File: src/rtl/ste_pulse_gen.sv
// Turns 1-cycle event strobes into fixed-length output pulses with a recovery gap.
// Strobes that arrive while a pulse is running wait in a saturating counter and replay back-to-back.
module ste_pulse_gen #(
    parameter int HIGH_CYC = 4,
    parameter int LOW_CYC  = 2,
    parameter int PEND_W   = 2,
    parameter bit POL      = 1'b1
) (
    input  logic              clk,
    input  logic              reset_i,
    input  logic              trig_i,
    output logic              pulse_o,
    output logic              busy_o,
    output logic [PEND_W-1:0] pend_o,
    output logic              ovf_o
);

    localparam int CNT_MAX = (HIGH_CYC > LOW_CYC) ? HIGH_CYC : LOW_CYC;
    localparam int CNT_W   = $clog2(CNT_MAX + 1);

    localparam logic [CNT_W-1:0]  HIGH_LOAD = CNT_W'(HIGH_CYC - 1);
    localparam logic [CNT_W-1:0]  LOW_LOAD  = CNT_W'((LOW_CYC > 0) ? LOW_CYC - 1 : 0);
    localparam logic [PEND_W-1:0] PEND_MAX  = '1;
    localparam logic              NO_LOW    = (LOW_CYC == 0);

    typedef enum logic [1:0] {
        IDLE = 2'd0,
        HIGH = 2'd1,
        LOW  = 2'd2
    } state_t;

    state_t             state;
    logic [CNT_W-1:0]   cnt;

    logic               cnt_done;
    logic               exiting;
    logic               have_req;
    logic               restart;
    logic               dequeue;
    logic               take_trig;
    logic               enqueue;
    logic [PEND_W-1:0]  pend_next;
    logic               ovf_next;

    // With no recovery phase, the end of HIGH is treated exactly like the end of LOW.
    assign cnt_done  = (cnt == '0);
    assign exiting   = cnt_done && ((state == LOW) || ((state == HIGH) && NO_LOW));
    assign have_req  = (pend_o != '0) || trig_i;
    assign restart   = exiting && have_req;
    assign dequeue   = restart && (pend_o != '0);
    assign take_trig = ((state == IDLE) && trig_i) || (restart && (pend_o == '0) && trig_i);
    assign enqueue   = trig_i && (state != IDLE) && !take_trig;

    always_comb begin
        pend_next = pend_o;
        ovf_next  = 1'b0;
        if (enqueue && !dequeue) begin
            if (pend_o == PEND_MAX) begin
                ovf_next = 1'b1;
            end else begin
                pend_next = pend_o + PEND_W'(1);
            end
        end else if (dequeue && !enqueue) begin
            pend_next = pend_o - PEND_W'(1);
        end
    end

    always_ff @(posedge clk) begin
        if (reset_i) begin
            state   <= IDLE;
            cnt     <= '0;
            pend_o  <= '0;
            pulse_o <= ~POL;
            busy_o  <= 1'b0;
            ovf_o   <= 1'b0;
        end else begin
            pend_o <= pend_next;
            ovf_o  <= ovf_next;
            case (state)
                IDLE: begin
                    if (trig_i) begin
                        state   <= HIGH;
                        cnt     <= HIGH_LOAD;
                        pulse_o <= POL;
                        busy_o  <= 1'b1;
                    end
                end
                HIGH: begin
                    if (!cnt_done) begin
                        cnt <= cnt - CNT_W'(1);
                    end else if (!NO_LOW) begin
                        state   <= LOW;
                        cnt     <= LOW_LOAD;
                        pulse_o <= ~POL;
                    end else if (have_req) begin
                        cnt     <= HIGH_LOAD;
                        pulse_o <= POL;
                    end else begin
                        state   <= IDLE;
                        pulse_o <= ~POL;
                        busy_o  <= 1'b0;
                    end
                end
                LOW: begin
                    if (!cnt_done) begin
                        cnt <= cnt - CNT_W'(1);
                    end else if (have_req) begin
                        state   <= HIGH;
                        cnt     <= HIGH_LOAD;
                        pulse_o <= POL;
                    end else begin
                        state  <= IDLE;
                        busy_o <= 1'b0;
                    end
                end
                default: begin
                    state   <= IDLE;
                    cnt     <= '0;
                    pulse_o <= ~POL;
                    busy_o  <= 1'b0;
                end
            endcase
        end
    end

endmodule
File: config.mk
export PLATFORM = asap7
export DESIGN_NAME = ste_pulse_gen
export DESIGN_NICKNAME = d
export VERILOG_FILES = /design/src/rtl/ste_pulse_gen.sv
export SDC_FILE = /design/constraint.sdc
export NUM_CORES = 1
export LEC_CHECK = 0
export BUFFER_PORTS_ARGS = -buffer_cell BUFx2_ASAP7_75t_R
export CAP_MARGIN = 30
export CORE_MARGIN = 1.5
export CORE_UTILIZATION = 45
export CORNER = BC
export CTS_BUF_LIST = BUFx8_ASAP7_75t_R
export CTS_CLUSTER_DIAMETER = 50
export DETAILED_ROUTE_END_ITERATION = 10
export GPL_TIMING_DRIVEN = 0
export PLACE_DENSITY = 0.73
export SLEW_MARGIN = 20
export SYNTH_ARGS = -nofsm -noshare
export SYNTH_HDL_FRONTEND = slang
export SYNTH_SLANG_ARGS = --single-unit
export TNS_END_PERCENT = 50
File: constraint.sdc
# times in ps, capacitances in fF
create_clock -name clk -period 300 [get_ports clk]
set_clock_uncertainty 5 [all_clocks]
set_input_delay 60 -clock clk [delete_from_list [all_inputs] [get_ports clk]]
set_output_delay 60 -clock clk [all_outputs]
set_load 10 [all_outputs]
==> summary.txt <==
Cells and area
  – Count of nets after finishing: 86
  – Synthesis-to-finish area growth: 23.4%
  – Final Core Density: 58.3%
  – Number of standard cells in the layout, taps in and fillers out: 114
  – Antenna Diode Count: 0
  – Number of fillers in the final layout: 102
  – Final design area excluding fillers: 11.3 sq um
  – Fraction of final layout cells with drive strength greater than 1: 40.2%

Route
  – Detailed-route DRC error count: 0
  – Starting DRT DRC Count: 37
  – Routed wire per std cell: 1.35 um
  – Post-route antenna net violation count: 0
  – Routed wire length: 154 um
  – Vias per Instance: 5.71
  – Detailed-route via count: 651
  – First drt pass iteration count: 2

GRT
  – Global-route wire length before repair: 269 um
  – Vias in the first global route: 638
  – GRT Residual Overflow: 0
  – Largest net degree at the start of global routing: 11
  – Global Route Usage Sum: 3.66%

Critical path
  – Critical-path maximum fanout: 5
  – Crit-path cells: INVx1 -> BUFx2
  – Cell family contributing the most delay on the critical path: buffers and inverters
  – Element type at the critical path end: output port
  – Reg-to-reg startpoint: cnt[0]
  – Worst path depth: 2
  – Slowest cell on the critical path: DFFHQNx1_ASAP7_75t_R
  – Endpoint required time on the critical path: 235 ps
  – Buffers and inverters on the worst path: 2
  – Register-to-Register Path Depth: 5
  – Setup slack on the worst flop-to-flop path: 147 ps
  – Arrival @ worst endpoint: 134 ps
  – Critical path type: reg -> out
  – RR Endpoint: cnt[1]
  – Startpoint Class: register
  – Slowest Stage Delay on Critical Path: 46 ps

Die
  – Initial Utilization: 47.2%
  – Chip width: 7.51 um
  – Site Rows: 16
  – # IOs: 8
  – Die Area: 56.4 sq um
  – Core Area: 19.4 sq um
  – Chip height: 7.51 um

Clock network
  – Post-cts resize count: 0
  – CTS tree: built
  – Sinks on the clock net: 10
  – Number of setup buffers added after CTS: 0
  – Number of H-tree levels: 1
  – Clock buffers created by TritonCTS: 3
  – Clock latency at the later pin of the worst-skew pair: 32 ps
  – Post-CTS Hold Buffers: 0
  – Longest Clk Path Bufs: 2
  – Root Buffer Master: BUFx8_ASAP7_75t_R
  – Clock-pin slew on the worst setup and hold paths: 8 ps

Timing
  – Pin slew with the least headroom to its limit: 45.9 ps
  – PnR worst setup slack: 101 ps
  – Post-layout min period: 199 ps
  – Final setup fails: 0
  – RSZ-0062 raised after global routing: no
  – Final Hold Viols: 0
  – Max Slew Vio Count: 0
  – Fin crit share: 66.5%
  – Peak Freq: 5.01 GHz
  – Worst max-slew margin expressed relative to the limit: 85.7%
  – TNS Setup: 0 ps
  – Worst hold slack: 30.9 ps

Power and ir drop
  – Share of total power consumed by net switching: 29.7%
  – Pleak: 6.80 nW
  – Reg power frac: 28.6%
  – Total Power Consumption: 222 uW
  – Combinational share of power: 35.5%
  – Share of total power in the clock network: 35.9%
  – Maximum ir drop on the vdd rail: 7.27 mV
  – Power density normalized to cell area: 19,700 nW/um^2
  – Reported net switching power: 65.9 uW
  – Internal power: 156 uW

Place
  – Placed Cells: 110
  – HPWL after detailed placement: 114 um
  – Placer congestion estimate: 0.495
  – Cell area reported after detailed placement: 10.6 sq um
  – Port bufs: 7
  – Worst slack, placed: 120 ps

Synth
  – Share of synthesized area occupied by flip-flops and latches: 31.9%
  – Synth area leaders: DFFHQNx1_ASAP7_75t_R 32%, OA21x2_ASAP7_75t_R 7.8%, OA211x2_ASAP7_75t_R 5.1%
  – Area share of the leading cell type in the synthesized netlist: 31.9%
  – Flip-flop and latch count after synthesis: 10
  – Count of mapped cells out of synthesis: 71
  – Number of nets in the synthesized netlist: 74
  – Number of warnings issued by yosys: 1
  – Largest area contributor in the synthesized netlist: DFFHQNx1_ASAP7_75t_R
  – Share of async-settable or async-resettable flops after synthesis: 0%
  – Post-synthesis cell type count: 27
  – Post-synthesis instance area: 9.14 sq um
  – Mean Syn Cell Area: 0.129 sq um
  – Commonest cells post-synth: 10 x DFFHQNx1_ASAP7_75t_R, 10 x INVx1_ASAP7_75t_R, 7 x OA21x2_ASAP7_75t_R
  – Ys flop type: DFFHQNx1_ASAP7_75t_R

Worst hold path
  – Worst hold path endpoint: pend_o[0]
  – Depth of the worst hold-timing path: 2
  – Min-delay worst type: in -> reg
  – Worst hold start: reset_i

Outcome
  – Status: finished clean

Run
  – Number of maximum-capacitance constraint violations: 0
==> power by group through the flow <==
stage                     clock network (mW)  registers (mW)  logic [mW]
after floorplan                            0          0.0642      0.0711
after global placement                     0          0.0646      0.0782
after detailed placement                   0          0.0645      0.0788
after CTS                             0.0806          0.0634      0.0790
after global routing                  0.0823          0.0637      0.0821
final                                 0.0796          0.0634      0.0788
==> routing by layer <==
| layer | vias to the layer above | track usage [%] | wire (um) |
|---|---|---|---|
| M7 | - | 0 | 0 |
| M1 | 273 | - | - |
| M2 | 350 | 7.45 | 64 |
| M6 | 0 | 0 | 0 |
| M4 | 7 | 1.38 | 5 |
| M3 | 21 | 7.02 | 75 |
| M5 | 0 | 1.99 | 9 |
==> sequential cells by signal, indices dropped and copies added (netlist names) <==
register / cells
state: 2
ovf_o: 1
cnt: 3
busy_o: 1
pulse_o: 1
pend_o: 2
==> logic make-up after synthesis <==
logic type / after synthesis / synth area share (%)
flops: 10 / 31.9
buf+inv: 15 / 10.8
compound gates: 22 / 27.1
xor+xnor: 1 / 1.75
simple gates: 23 / 28.4
==> worst max-delay path by stage <==
| stage | startpoint | end |
|---|---|---|
| global placement | trig_i | pend_o[0] |
| global route | pend_o[0] | pend_o[0] |
| detailed placement | trig_i | pend_o[0] |
| floorplan | trig_i | pend_o[0] |
| CTS | pend_o[0] | pend_o[0] |
| finish | pend_o[0] | pend_o[0] |
==> placed cells by master (no fill, tap or decap), types with 2 or more instances in the layout <==
| master | n |
|---|---|
| AO21x1_ASAP7_75t_R | 4 |
| AND4x1_ASAP7_75t_R | 4 |
| BUFx8_ASAP7_75t_R | 4 |
| OA211x2_ASAP7_75t_R | 4 |
| NAND2x1_ASAP7_75t_R | 4 |
| DFFHQNx1_ASAP7_75t_R | 10 |
| INVx1_ASAP7_75t_R | 10 |
| NOR2x1_ASAP7_75t_R | 3 |
| BUFx2_ASAP7_75t_R | 9 |
| AND3x1_ASAP7_75t_R | 2 |
| AOI21x1_ASAP7_75t_R | 3 |
| BUFx6f_ASAP7_75t_R | 2 |
| OA21x2_ASAP7_75t_R | 7 |
| OR3x1_ASAP7_75t_R | 2 |
==> layout make-up <==
type                       count  area (sq um)  area share (%)
clock buffer                   4         0.700            6.20
buffer                         5         0.554            4.91
sequential                    10          2.92            25.8
multi-input combinational     46          5.23            46.4
inverter                      10         0.437            3.88
tap                           32         0.933            8.27
timing repair buffer           7         0.510            4.52
No activity file was read; power rests on OpenSTA's default activity.
